<file path="config.mk">
export PLATFORM = asap7
export DESIGN_NAME = counter_stop_driver
export DESIGN_NICKNAME = d
export VERILOG_FILES = /design/src/rtl/counter_drv_pkg.sv /design/src/rtl/drv_cycle_timer.sv /design/src/rtl/counter_stop_driver.sv
export SDC_FILE = /design/constraint.sdc
export NUM_CORES = 1
export LEC_CHECK = 0
export BUFFER_PORTS_ARGS = -buffer_cell BUFx4_ASAP7_75t_R
export CORE_MARGIN = 2.5
export CORE_UTILIZATION = 50
export CORNER = TC
export CTS_CLUSTER_DIAMETER = 40
export CTS_CLUSTER_SIZE = 10
export DETAILED_ROUTE_END_ITERATION = 12
export PLACE_DENSITY_LB_ADDON = 0.15
export SLEW_MARGIN = 5
export SYNTH_ARGS = -nofsm -noshare
export SYNTH_HDL_FRONTEND = slang
export SYNTH_SLANG_ARGS = --single-unit
</file>
<file path="constraint.sdc">
# times in ps, capacitances in fF
create_clock -name clk -period 335 [get_ports clk]
set_input_delay 67 -clock clk [delete_from_list [all_inputs] [get_ports clk]]
set_output_delay 67 -clock clk [all_outputs]
set_load 1 [all_outputs]
</file>
<file path="src/rtl/counter_drv_pkg.sv">
// Shared types and constants for the counter stop driver.
package counter_drv_pkg;

  localparam int CW_DEF = 3;

  typedef enum logic [2:0] {
    S_IDLE,
    S_RSTD,
    S_START,
    S_RUN,
    S_SETTLE,
    S_RESP
  } drv_state_t;

  localparam logic [1:0] ERR_OK         = 2'd0;
  localparam logic [1:0] ERR_BAD_TARGET = 2'd1;
  localparam logic [1:0] ERR_TIMEOUT    = 2'd2;
  localparam logic [1:0] ERR_BAD_FINAL  = 2'd3;

  // Width needed for one timer to count up to the largest of three phase lengths.
  function automatic int tmr_width(input int a, input int b, input int c);
    int m;
    m = (a > b) ? a : b;
    m = (m > c) ? m : c;
    return ($clog2(m + 1) < 1) ? 1 : $clog2(m + 1);
  endfunction

endpackage

</file>
<file path="src/rtl/drv_cycle_timer.sv">
// Free-running cycle timer with synchronous clear and count enable.
module drv_cycle_timer #(
  parameter int TW = 5
) (
  input  logic          clk,
  input  logic          rst,
  input  logic          i_clear,
  input  logic          i_enable,
  output logic [TW-1:0] o_count
);

  logic [TW-1:0] r_count;

  // Clear wins over enable so a phase always starts counting from zero.
  always_ff @(posedge clk) begin
    if (!rst) begin
      r_count <= '0;
    end else if (i_clear) begin
      r_count <= '0;
    end else if (i_enable) begin
      r_count <= r_count + TW'(1);
    end
  end

  assign o_count = r_count;

endmodule

</file>
<file path="src/rtl/counter_stop_driver.sv">
// Drives one start/stop counter FSM through a reset/start/stop run and
// reports the frozen final count.
//
// state    | meaning
// S_IDLE   | counter held in reset, waiting for a command
// S_RSTD   | counter reset held for RST_CYC cycles
// S_START  | one-cycle start pulse, counter reset released
// S_RUN    | waiting for counter==target-1, bounded by TIMEOUT
// S_SETTLE | stop pulse cycle, then final count must hold SETTLE cycles
// S_RESP   | response held until consumer accepts it
module counter_stop_driver
  import counter_drv_pkg::*;
#(
  parameter int CW      = CW_DEF,
  parameter int STOP_LO = 5,
  parameter int STOP_HI = 6,
  parameter int RST_CYC = 2,
  parameter int SETTLE  = 3,
  parameter int TIMEOUT = 16
) (
  input  logic          clk,
  input  logic          rst,
  input  logic          i_cmd_valid,
  output logic          o_cmd_ready,
  input  logic [CW-1:0] i_cmd_target,
  output logic          o_rsp_valid,
  input  logic          i_rsp_ready,
  output logic [CW-1:0] o_rsp_count,
  output logic [1:0]    o_rsp_err,
  output logic          o_dut_rst,
  output logic          o_start,
  output logic          o_stop,
  input  logic [CW-1:0] i_counter
);

  localparam int TMR_W = tmr_width(RST_CYC, SETTLE, TIMEOUT);

  localparam logic [CW-1:0]    TGT_LO      = CW'(STOP_LO);
  localparam logic [CW-1:0]    TGT_HI      = CW'(STOP_HI);
  localparam logic [TMR_W-1:0] RST_LAST    = TMR_W'(RST_CYC - 1);
  localparam logic [TMR_W-1:0] SETTLE_LAST = TMR_W'(SETTLE - 1);
  localparam logic [TMR_W-1:0] TMO_LAST    = TMR_W'(TIMEOUT - 1);

  drv_state_t     r_state;
  logic           r_cmd_ready;
  logic           r_rsp_valid;
  logic [CW-1:0]  r_rsp_count;
  logic [1:0]     r_rsp_err;
  logic           r_dut_rst;
  logic           r_start;
  logic           r_stop;
  logic [CW-1:0]  r_target;

  logic [TMR_W-1:0] w_tmr_count;
  logic             w_tmr_clear;
  logic             w_tmr_en;
  logic             w_bad_target;
  logic [CW-1:0]    w_tgt_m1;
  logic [CW-1:0]    w_tgt_p1;

  // Target arithmetic wraps in CW bits on purpose.
  assign w_tgt_m1     = r_target - CW'(1);
  assign w_tgt_p1     = r_target + CW'(1);
  assign w_bad_target = (i_cmd_target < TGT_LO) || (i_cmd_target > TGT_HI);

  // The stop cycle in S_SETTLE is not part of the hold window, so the timer restarts there.
  assign w_tmr_clear = (r_state == S_IDLE) || (r_state == S_START) ||
                       ((r_state == S_SETTLE) && r_stop);
  assign w_tmr_en    = (r_state == S_RSTD) || (r_state == S_RUN) || (r_state == S_SETTLE);

  drv_cycle_timer #(
    .TW (TMR_W)
  ) u_timer (
    .clk      (clk),
    .rst      (rst),
    .i_clear  (w_tmr_clear),
    .i_enable (w_tmr_en),
    .o_count  (w_tmr_count)
  );

  // Sequencing FSM; every output is a register updated here.
  always_ff @(posedge clk) begin
    if (!rst) begin
      r_state     <= S_IDLE;
      r_cmd_ready <= 1'b1;
      r_rsp_valid <= 1'b0;
      r_rsp_count <= '0;
      r_rsp_err   <= ERR_OK;
      r_dut_rst   <= 1'b0;
      r_start     <= 1'b0;
      r_stop      <= 1'b0;
      r_target    <= '0;
    end else begin
      case (r_state)
        S_IDLE: begin
          r_dut_rst <= 1'b0;
          if (i_cmd_valid && r_cmd_ready) begin
            r_target    <= i_cmd_target;
            r_cmd_ready <= 1'b0;
            if (w_bad_target) begin
              r_state     <= S_RESP;
              r_rsp_valid <= 1'b1;
              r_rsp_err   <= ERR_BAD_TARGET;
              r_rsp_count <= '0;
            end else begin
              r_state <= S_RSTD;
            end
          end
        end
        S_RSTD: begin
          if (w_tmr_count == RST_LAST) begin
            r_dut_rst <= 1'b1;
            r_start   <= 1'b1;
            r_state   <= S_START;
          end
        end
        S_START: begin
          r_start <= 1'b0;
          r_state <= S_RUN;
        end
        S_RUN: begin
          // Stop is registered, so it must be decided one count early.
          if (i_counter == w_tgt_m1) begin
            r_stop  <= 1'b1;
            r_state <= S_SETTLE;
          end else if (w_tmr_count == TMO_LAST) begin
            r_state     <= S_RESP;
            r_rsp_valid <= 1'b1;
            r_rsp_err   <= ERR_TIMEOUT;
            r_rsp_count <= i_counter;
          end
        end
        S_SETTLE: begin
          if (r_stop) begin
            r_stop <= 1'b0;
          end else if (i_counter != w_tgt_p1) begin
            r_state     <= S_RESP;
            r_rsp_valid <= 1'b1;
            r_rsp_err   <= ERR_BAD_FINAL;
            r_rsp_count <= i_counter;
          end else if (w_tmr_count == SETTLE_LAST) begin
            r_state     <= S_RESP;
            r_rsp_valid <= 1'b1;
            r_rsp_err   <= ERR_OK;
            r_rsp_count <= i_counter;
          end
        end
        S_RESP: begin
          if (i_rsp_ready) begin
            r_rsp_valid <= 1'b0;
            r_cmd_ready <= 1'b1;
            r_dut_rst   <= 1'b0;
            r_state     <= S_IDLE;
          end
        end
        default: begin
          r_state <= S_IDLE;
        end
      endcase
    end
  end

  assign o_cmd_ready = r_cmd_ready;
  assign o_rsp_valid = r_rsp_valid;
  assign o_rsp_count = r_rsp_count;
  assign o_rsp_err   = r_rsp_err;
  assign o_dut_rst   = r_dut_rst;
  assign o_start     = r_start;
  assign o_stop      = r_stop;

endmodule
</file>
# Word level (Yosys, flattened, before mapping)
# Cells that the tools add are included.
# word_totals
wordCells,102
regBits,21
output_inout_bits,10
inputBits,10
# op_classes
bitwise_logic,1
n_addsub,3
magnitude_cmp,2
n_eq_ne,20
mux,43
reduce_logical,23
# op_table
operator,n
2-to-1 mux 3 bit,16
case mux 3 bit (6 select lines),1
2-to-1 mux 2 bit,7
2-to-1 mux 1 bit,12
case mux 3 bit (3 select lines),1
!= test 2 x 1 -> 1 bit (second input constant),4
!= test 2 bit (second input constant),4
AND reduction 8 bit,1
AND reduction 7 bit,1
equality test 3 x 2 -> 1 bit (second input constant),2
equality test 3 bit (second input constant),2
!= test 3 x 1 -> 1 bit (second input constant),2
case mux 1 bit (2 select lines),3
case mux 2 bit (3 select lines),1
AND reduction 2 bit,3
AND reduction 3 bit,2
AND reduction 6 bit,1
nonzero test 2 bit,3
nonzero test 3 bit,2
adder 5 x 1 -> 5 bit (second input constant),1
equality test 5 x 1 -> 1 bit (second input constant),1
equality test 5 x 2 -> 1 bit (second input constant),1
equality test 5 x 4 -> 1 bit (second input constant),1
logical OR 1 bit,5
other kinds (14),15

# Depth between registers and ports, before layout
# Gate-level depths: netlist of the first run.
# logic_depth
ltp_word,5
depth_mapped,8
mapped_depth_nobuf,6

# Modules after synthesis
# Synthesis of the first run repeated with hierarchy kept, for this count alone.
# unflattened
cells_unflattened,156
area_unflattened_um2,18.779
# by_module_without_submodules
mod,seq_area_each_um2,cells_each,area_each_um2,instances
counter_stop_driver,4.666,131,15.513,1
drv_cycle_timer,1.458,25,3.266,1

# Worst setup path before layout of the first run
# OpenSTA, ideal clock, no wires.
# synth_timing
path_type,register -> register
start,reg r_state[0]
end,reg u_timer.r_count[4] (netlist: u_timer.o_count[4])
slack_ps,73.2
synth_period_minus_slack_ps,261.8
stages_incl_launch_ff,8
arrival_time_ps,247.3
n_path_buf,1
setup_ps,14.5
required_time_ps,320.5
path_cell_list,DFFHQNx1 -> NAND2x2 -> OR2x2 -> BUFx6f -> AO21x2 -> OR4x1 -> XNOR2x1 -> AND2x4
# synth_via
elab_chain_cells,4
word_cells_on_any_way,11
cone_classes,eq/ne: 4; reduce/logical: 7
# synth_lines
item,line_no,rtl
start: declaration,counter_stop_driver.sv:44,drv_state_t r_state;
start signal: assignment,counter_stop_driver.sv:84,r_state <= S_IDLE;
start signal: assignment,counter_stop_driver.sv:101,r_state <= S_RESP;
start signal: assignment,counter_stop_driver.sv:106,r_state <= S_RSTD;
"equality test 3 x 2 -> 1 bit, or another cell as far along",counter_stop_driver.sv:67,assign w_tmr_clear = (r_state == S_IDLE) || (r_state == S_START) ||
logical OR 1 bit or logical AND 1 bit (tied branches),"counter_stop_driver.sv:67, counter_stop_driver.sv:68",
logical OR 1 bit,counter_stop_driver.sv:67,
OR reduction 2 bit (no line),-,
end signal: assignment,drv_cycle_timer.sv:21,r_count <= r_count + TW'(1);
end: declaration,drv_cycle_timer.sv:12,logic [TW-1:0] r_count;
# Parallel ways exist; a longest one is shown, timed or not.
# A chain may end at the register's enable or synchronous reset.

# Worst setup path in the final report of the first run
# Ends and elaborated chain as after synthesis.

==> results.md, run 1 <==
- Via Count: 1346
- Max clock buf depth: 2
- Asr flop ratio synth: 0%
- Antenna Nets Post-Route: 0
- Std cell rows: 22
- Commonest non-fill, non-tap cell in the layout: DFFHQNx1
- Cts repair resizes: 0
- M2 wire length: ~150 µm
- Commonest cells after routing, fill and taps aside: DFFHQNx1 (21), INVx1 (20), BUFx4 (19)
- Clock-pin slew on the worst setup and hold paths: 36 ps
- CTS Hold Bufs: 0
- Xor/xnor share of the synthesized area: around 4.5%
- M2 usage: 7.77%
- M3 Usage GRT: 6.39%
- CP Max Fanout: 7
- Placed inst area: 21.7 µm²
- Gr usage total: 3.48%
- WS Path Type: reg -> reg
- Vias in the first global route: 1295
- Post-synthesis sequential area ratio: roughly a third
- Core ar.: 36.2 µm²
- Largest net degree at the start of global routing: 17
- M3 WL: 166 µm
- IO buf count: 19
- Post-synthesis adder-cell area fraction: 0%
- Max-slew violations: 0
- Gr ovfl total: 0
- Crit path launch type: flop
- Peak Freq: around 3.5 GHz
- Initial Util: 52.0%
- Die Y: approximately 11 µm
- Tcrit/Tclk final: 84.2%
- # DRC: 0
- Post-detail-place hpwl: a little under 300 µm
- Worst EP required: 373 ps
- Synth Warn #: 1
- Final setup violation count: 0
- Worst Max-Slew Pin Slew: about 66 ps
- Routed len/inst: 1.65 µm
- Min cycle time layout: 282 ps
- Flops & latches, synth: 21
- Fill count: about 210
- Mean Syn Cell Area: roughly 0.12 µm²
- Setup TNS: 0 ps
- Primary FF master, synth: DFFHQNx1
- Syn nets: 164
- M4 Use GR: between 1 and 1.5%
- Max-cap viol count: 0
- Leakage: 19.5 nW
- Mapped cell area: 18.9 µm²
- WL final: 360 µm
- Simple-gate share of the synthesized area: 32.7%
- CTS tree: built
- Non-Filler Instances: 218
- Cell count after placement: 214
- # diodes: 0
- Routed wl M4: 29 µm
- Drt initial violations: 14
- GR peak layer: M2
- First-pass DRT Iterations: 3
- HP Class: in -> reg
- Compound-Gate Fraction of Synth Area: approximately 22%
- Clock Latency Late Sink: 48 ps
- Setup bufs post-CTS: 0
- Ratio of cells with drive above 1 in the final layout: between 30% and 40%
- Cells after synthesis: 154
- H-tree depth: 1
- Global-route wire length before repair: about 570 µm
- Run status: finished, final reports clean
- Final Hold Vio Count: 0
- Largest family of logic cells by synthesized area: simple AND/OR/NAND/NOR gates
- Netlist cell types: 32
- Num CTS Buffers: 3
- Finished Cell Area: ~22 µm²
- WP data arrival: about 320 ps
- Worst setup EP type: flop
- Slew headroom: between 70% and 80%
- Avg Vias per Cell: 6.17
- Pwr Density: 16100 nW/µm²
- GP Congestion: approximately 0.5
- VDD IR-drop max: 3.89 mV
- Area Growth Syn to Fin: 16.5%
- # nets final: 185
- Fin Clk Skew: around 3.8 ps
- RSZ-0062 raised after global routing: no
- Die Area: 124 µm²
- Chip width: 11.1 µm
- Ports: 20
- Num Clock Sinks: 21
- CTS root buf: BUFx2
[logic make-up (layout without fill, tap and decap cells)]
group	count (synthesis)	after routing
simple gates	65	65
compound gates	37	37
flops	21	21
buf+inv	26	46
xor+xnor	5	5
[critical path, cell delays in order (launching register included)]
cell and delay, ps:
DFFHQNx1 82, INVx1 47, NAND2x1 25, AO21x2 35, OR4x1 47, XNOR2x1 17, AND2x4 21
[worst paths after layout]
path,startpoint,endpoint,slack (ps),depth (start not counted)
worst max-delay path,r_state[0]$_SDFFE_PN0P_,u_timer.o_count[4]$_SDFFE_PP0P_,53,6
worst min-delay path,rst,r_state[1]$_SDFFE_PN0P_,52,2
worst max register to register,r_state[0]$_SDFFE_PN0P_,u_timer.o_count[4]$_SDFFE_PP0P_,53,6
worst min register to register,o_rsp_err[1]$_SDFFE_PN0P_,o_rsp_err[1]$_SDFFE_PN0P_,58,1
[report_power, final]
part | internal, mW | leakage, nW | switching, mW | total (mW)
registers | 0.106 | 4.67 | 0.0178 | 0.124
logic | 0.0943 | 14.6 | 0.100 | 0.194
clock network | 0.0122 | 0.273 | 0.0226 | 0.0348
total | 0.212 | 19.5 | 0.140 | 0.353
[routing by layer]
layer  vias to the layer above  part of all wire, %
M5                           0                  4.7
M7                           -                    0
M2                         702                   40
M1                         572                    -
M4                          15                  8.1
M6                           0                    0
M3                          57                   46
[registers in the layout, summed over array words and instances, names as in the netlist]
register / flops
o_stop: 1
o_dut_rst: 1
r_state: 3
r_target: 3
u_timer.o_count: 5
o_start: 1
o_cmd_ready: 1
o_rsp_err: 2
o_rsp_valid: 1
o_rsp_count: 3
[area by class of cell]
cell class / count / area [µm²] / share of cell area, %
clock buffer: 4 / 0.292 / 1.33
inverter: 21 / 0.962 / 4.38
multi-input combinational: 107 / 11.2 / 50.9
sequential: 21 / 6.12 / 27.9
tap: 44 / 1.28 / 5.84
timing repair buffer: 21 / 2.11 / 9.63
[synthesized netlist by cell type (all sizes together) (4+ instances only)]
library cell | count | area (µm²)
AND2 | 8 | 0.758
INV | 21 | 0.962
BUF | 5 | 0.583
OA211 | 4 | 0.467
OR3 | 7 | 0.642
AO21 | 11 | 0.977
NAND2 | 14 | 1.28
AND4 | 9 | 0.919
AND3 | 14 | 1.22
AOI21 | 4 | 0.467
OR2 | 4 | 0.350
OA21 | 11 | 1.12
DFFHQN | 21 | 6.12
[per-stage QoR]
| step | total power, mW | utilization (%) | hold WS [ps] | setup slack, ps |
|---|---|---|---|---|
| floorplan | 0.296 | - | 56.6 | 73.2 |
| global placement | 0.320 | 59.8 | 58.3 | 53.1 |
| detailed placement | 0.323 | 59.8 | 59.4 | 49.8 |
| CTS | 0.355 | 60.6 | 50.9 | 55.0 |
| global route | 0.366 | 60.6 | 50.8 | 44.9 |
| finish | 0.353 | 60.6 | 52.2 | 52.9 |
Power figures use the tool's default switching activity.
==> inputs of run 2 (changes only) <==
==> constraint.sdc (replaced) <==
# times in ps, capacitances in fF
create_clock -name clk -period 250 [get_ports clk]
set_input_delay 50 -clock clk [delete_from_list [all_inputs] [get_ports clk]]
set_output_delay 50 -clock clk [all_outputs]
set_load 1 [all_outputs]
==> results.md, run 2 (synthesis gave the netlist of run 1 again) <==
- VDD IR-drop max: around 6.3 mV
- Antenna Nets Post-Route: 0
- # diodes: 0
- Chip width: 11.1 µm
- Avg Vias per Cell: 6.21
- Num CTS Buffers: 3
- GP Congestion: 0.488
- R2r endpoint: o_rsp_err[0]$_SDFFE_PN0P_
- Commonest non-fill, non-tap cell in the layout: BUFx3
- WS Path Type: reg -> reg
- Clock-pin slew on the worst setup and hold paths: 40 ps
- Worst Max-Slew Pin Slew: approximately 54 ps
- Vias in the first global route: around 1400
- Peak Freq: 3.89 GHz
- Max-cap viol count: 0
- Pwr Density: roughly 22000 nW/µm²
- Fin Clk Skew: 5.26 ps
- CTS tree: built
- Via Count: 1509
- CTS Hold Bufs: 0
- Dpl ws: -17.1 ps
- Std cell rows: 22
- Max reg flops: 5
- H-tree depth: 1
- Drt initial violations: 16
- R2r setup slk: -7 ps
- Commonest cells after routing, fill and taps aside: BUFx3 (27), DFFHQNx1 (20), BUFx4 (19)
- Min Hold Slack: 33.9 ps
- Ports: 20
- Crit path from: r_state[2]$_SDFFE_PN0P_
- # DRC: 0
- Gr ovfl total: 0
- Final Hold Vio Count: 0
- WL final: between 300 and 400 µm
- IO buf count: 19
- Core ar.: 36.2 µm²
- Fin worst setup slack: -7.13 ps
- Area Growth Syn to Fin: 29.2%
- Critical R2R Launch: r_state[2]$_SDFFE_PN0P_
- Worst EP required: approximately 280 ps
- Die Area: 124 µm²
- Final setup violation count: 6
- Leakage: 23.8 nW
- Tcrit/Tclk final: 103%
- Max-slew violations: 0
- Worst reg2reg path depth: 6
- Initial Util: 52.0%
- Post-detail-place hpwl: 305 µm
- WP data arrival: between 200 and 300 ps
- Min cycle time layout: 257 ps
- Finished Core Util: 67.2%
- Gr usage total: under 10%
- RSZ-0062 raised after global routing: yes
- Num Clock Sinks: 21
- Max clock buf depth: 2
- # nets final: between 200 and 250
- Clock Latency Late Sink: 49 ps
- Slew headroom: 83.2%
- Critical Path Sink: o_rsp_err[0]$_SDFFE_PN0P_
- Ratio of cells with drive above 1 in the final layout: a little under half
- Worst setup EP type: flop
- HP Class: in -> reg
- Violated checks: setup timing
- Fill count: 202
- Run status: finished, violations left
- First-pass DRT Iterations: 4
- Die Y: 11.1 µm
- CTS root buf: BUFx2
- Routed len/inst: roughly 1.6 µm
- Worst Hold Depth: 2
- Largest net degree at the start of global routing: 17
- CP Max Fanout: 6
- Global-route wire length before repair: 638 µm
- Crit path launch type: flop
-- run 2: final cells by class --
class	count	area, µm²	share of cell area [%]
Tap cell	44	1.28	5.27
Sequential cell	21	6.14	25.2
Clock buffer	4	0.292	1.20
Timing Repair Buffer	46	4.30	17.7
Inverter	21	0.991	4.07
Multi-Input combinational cell	107	11.3	46.6
-- run 2: report_power, final --
group / switching (mW) / internal [mW] / total [mW]
combinational: 0.149 / 0.176 / 0.325
sequential: 0.0231 / 0.142 / 0.166
clock: 0.0320 / 0.0164 / 0.0484
total: 0.204 / 0.335 / 0.539
-- run 2: critical path, stage by stage, from the launching register on --
cell	delay (ps)
DFFHQNx1	77
INVx4	14
OR3x1	35
AND4x1	25
AO21x1	27
OR3x2	45
AOI211x1	18
-- run 2: stage by stage --
stage | area, µm² | cells | power, mW | setup TNS (ps)
floorplan | 18.9 | 154 | 0.398 | -19.5
global placement | 23.3 | 232 | 0.469 | -106
detailed placement | 23.3 | 232 | 0.472 | -132
CTS | 24.1 | 240 | 0.531 | -11.5
global route | 24.3 | 243 | 0.560 | -73.6
finish | 24.3 | 243 | 0.539 | -18.8
-- run 2: how the worst min path moves through the flow --
stage	startpoint	end
floorplan	o_rsp_err[0]$_SDFFE_PN0P_	o_rsp_err[0]$_SDFFE_PN0P_
global placement	o_rsp_err[1]$_SDFFE_PN0P_	o_rsp_err[1]$_SDFFE_PN0P_
detailed placement	o_rsp_err[0]$_SDFFE_PN0P_	o_rsp_err[0]$_SDFFE_PN0P_
CTS	rst	o_start$_SDFFE_PN0P_
global route	rst	o_start$_SDFFE_PN0P_
finish	rst	o_start$_SDFFE_PN0P_
-- run 2: per-layer routing --
layer	share of wire, %	GRT usage [%]	vias up	wire length [µm]
M1	-	-	622	-
M2	41	8.62	799	158
M3	47	7.32	73	181
M4	7.8	1.40	15	30
M5	4.1	1.59	0	16
M6	0	0	0	0
M7	0	0	-	0
-- run 2: timing repair --
| item | CTS | global route |
|---|---|---|
| pin swaps | 6 | 11 |
| resized for setup | 3 | 2 |
| cloned | 0 | 0 |
| setup buffers | 4 | 3 |
| endpoints found under the setup margin | 11 | 10 |
==> inputs of run 3 (changes only) <==
--- a/config.mk
+++ b/config.mk
@@ -7,7 +7,7 @@
 export LEC_CHECK = 0
 export BUFFER_PORTS_ARGS = -buffer_cell BUFx4_ASAP7_75t_R
 export CORE_MARGIN = 2.5
-export CORE_UTILIZATION = 50
+export CORE_UTILIZATION = 51
 export CORNER = TC
 export CTS_CLUSTER_DIAMETER = 40
 export CTS_CLUSTER_SIZE = 10
==> results.md, run 3 (synthesis gave the netlist of run 1 again) <==
- CTS root buf: BUFx2
- GP Congestion: around 0.47
- Pwr Total: 0.540 mW
- Gr usage total: 3.85%
- Fill count: 197
- Max-slew violations: 0
- Fin Clk Skew: 4.40 ps
- Clock Latency Late Sink: 48 ps
- Final Hold Vio Count: 0
- Fin worst setup slack: -7.18 ps
- Max clock buf depth: 2
- # diodes: 0
- Ports: 20
- Register area: 6.12 µm²
- Die Area: 123 µm²
- Violated checks: setup timing
- # nets final: 211
- VDD IR-drop max: approximately 6 mV
- WP data arrival: 290 ps
- GR peak layer: M2
- Vias in the first global route: 1416
- Largest net degree at the start of global routing: 17
- Std cell rows: 21
- Num CTS Buffers: 3
- Area Growth Syn to Fin: 29.1%
- Min Hold Slack: 35.7 ps
- H-tree depth: 1
- Chip width: 11.1 µm
- Area of the multi-input gates: 11.3 µm²
- Setup TNS: -31.1 ps
- WL final: 385 µm
- HP Class: in -> reg
- Worst Max-Slew Pin Slew: around 56 ps
- Min cycle time layout: 257 ps
- Avg Vias per Cell: around 6.3
- Drt initial violations: 36
- M2 usage: 8.00%
- CTS tree: built
- Commonest non-fill, non-tap cell in the layout: BUFx3
- Initial Util: 55.5%
- RSZ-0062 raised after global routing: yes
- Cell count after placement: between 200 and 250
- M4 Use GR: 1.47%
- Core ar.: 34.0 µm²
- Routed len/inst: 1.59 µm
- Pwr Density: around 22000 nW/µm²
- Commonest cells after routing, fill and taps aside: BUFx3 (28), DFFHQNx1 (21), INVx1 (20)
- Final setup violation count: 8
- CP Max Fanout: 6
- M3 Usage GRT: 7.84%
- Crit path launch type: flop
- Dpl ws: -17.5 ps
- # DRC: 0
- Global-route wire length before repair: 629 µm
- First-pass DRT Iterations: 4
- Clock-pin slew on the worst setup and hold paths: roughly 36 ps
- Worst setup EP type: flop
- Gr ovfl total: 0
- Tcrit/Tclk final: 103%
- Run status: finished, violations left
- Max reg flops: 5
- Max-cap viol count: 0
- Die Y: about 11 µm
- Num Clock Sinks: 21
- Post-detail-place hpwl: 308 µm
- WS Path Type: reg -> reg
- Non-Filler Instances: between 200 and 250
- Antenna Nets Post-Route: 0
- Leakage: ~24 nW
- Worst EP required: 283 ps
- Via Count: 1521
- Peak Freq: 3.89 GHz
- Ratio of cells with drive above 1 in the final layout: 44.0%
- IO buf count: 19
- Slew headroom: 82.6%
[run 3: cell count changes in the layout (fill, tap and decap cells not counted)]
cell and delta:
BUFx3 +1, DFFHQNx1 +1, DFFHQNx2 -1, INVx1 +2, INVx2 -2
[run 3: what timing repair did]
| action | in CTS | in global routing |
|---|---|---|
| hold buffers | 0 | 0 |
| setup buffers | 3 | 2 |
| endpoints found under the setup margin | 10 | 10 |
| resized for setup | 1 | 1 |
| pin swaps | 12 | 11 |
[run 3: worst max-delay path, stage by stage (launching register included)]
cell and delay (ps):
DFFHQNx1 78, INVx4 16, OR3x1 36, AND4x1 24
AO21x1 27, OR3x2 43, AOI211x1 17
[run 3: path summary, 6_finish.rpt]
kind | from | endpoint | slack (ps) | depth (start not counted)
setup / recovery | r_state[2]$_SDFFE_PN0P_ | o_rsp_err[0]$_SDFFE_PN0P_ | -7 | 6
hold / removal | rst | o_start$_SDFFE_PN0P_ | 36 | 2
setup reg to reg | r_state[2]$_SDFFE_PN0P_ | o_rsp_err[0]$_SDFFE_PN0P_ | -7 | 6
hold reg to reg | o_rsp_err[1]$_SDFFE_PN0P_ | o_rsp_err[1]$_SDFFE_PN0P_ | 59 | 1
[run 3: power breakdown]
part           switching [mW]  internal (mW)
logic                   0.149          0.179
clock network          0.0299         0.0164
registers              0.0233          0.142
[run 3: routing by layer]
metal	vias up	routed length, µm	part of all wire (%)
M4	16	36	9.4
M5	0	14	3.6
M1	625	-	-
M7	-	0	0
M6	0	0	0
M2	793	149	39
M3	87	184	48
[run 3: area by class of cell]
cell class | count | share of cell area, %
Clock buffer | 4 | 1.20
Timing Repair Buffer | 47 | 18.0
Sequential cell | 21 | 25.2
Inverter | 21 | 3.95
Tap cell | 42 | 5.03
Multi-Input combinational cell | 107 | 46.6
[run 3: through the flow]
stage | util (%) | area (µm²)
final | 71.6 | 24.3
after global routing | 71.6 | 24.3
after CTS | 70.8 | 24.1
after detailed placement | 69.2 | 23.5
after global placement | 69.2 | 23.5
after floorplan | - | 18.9
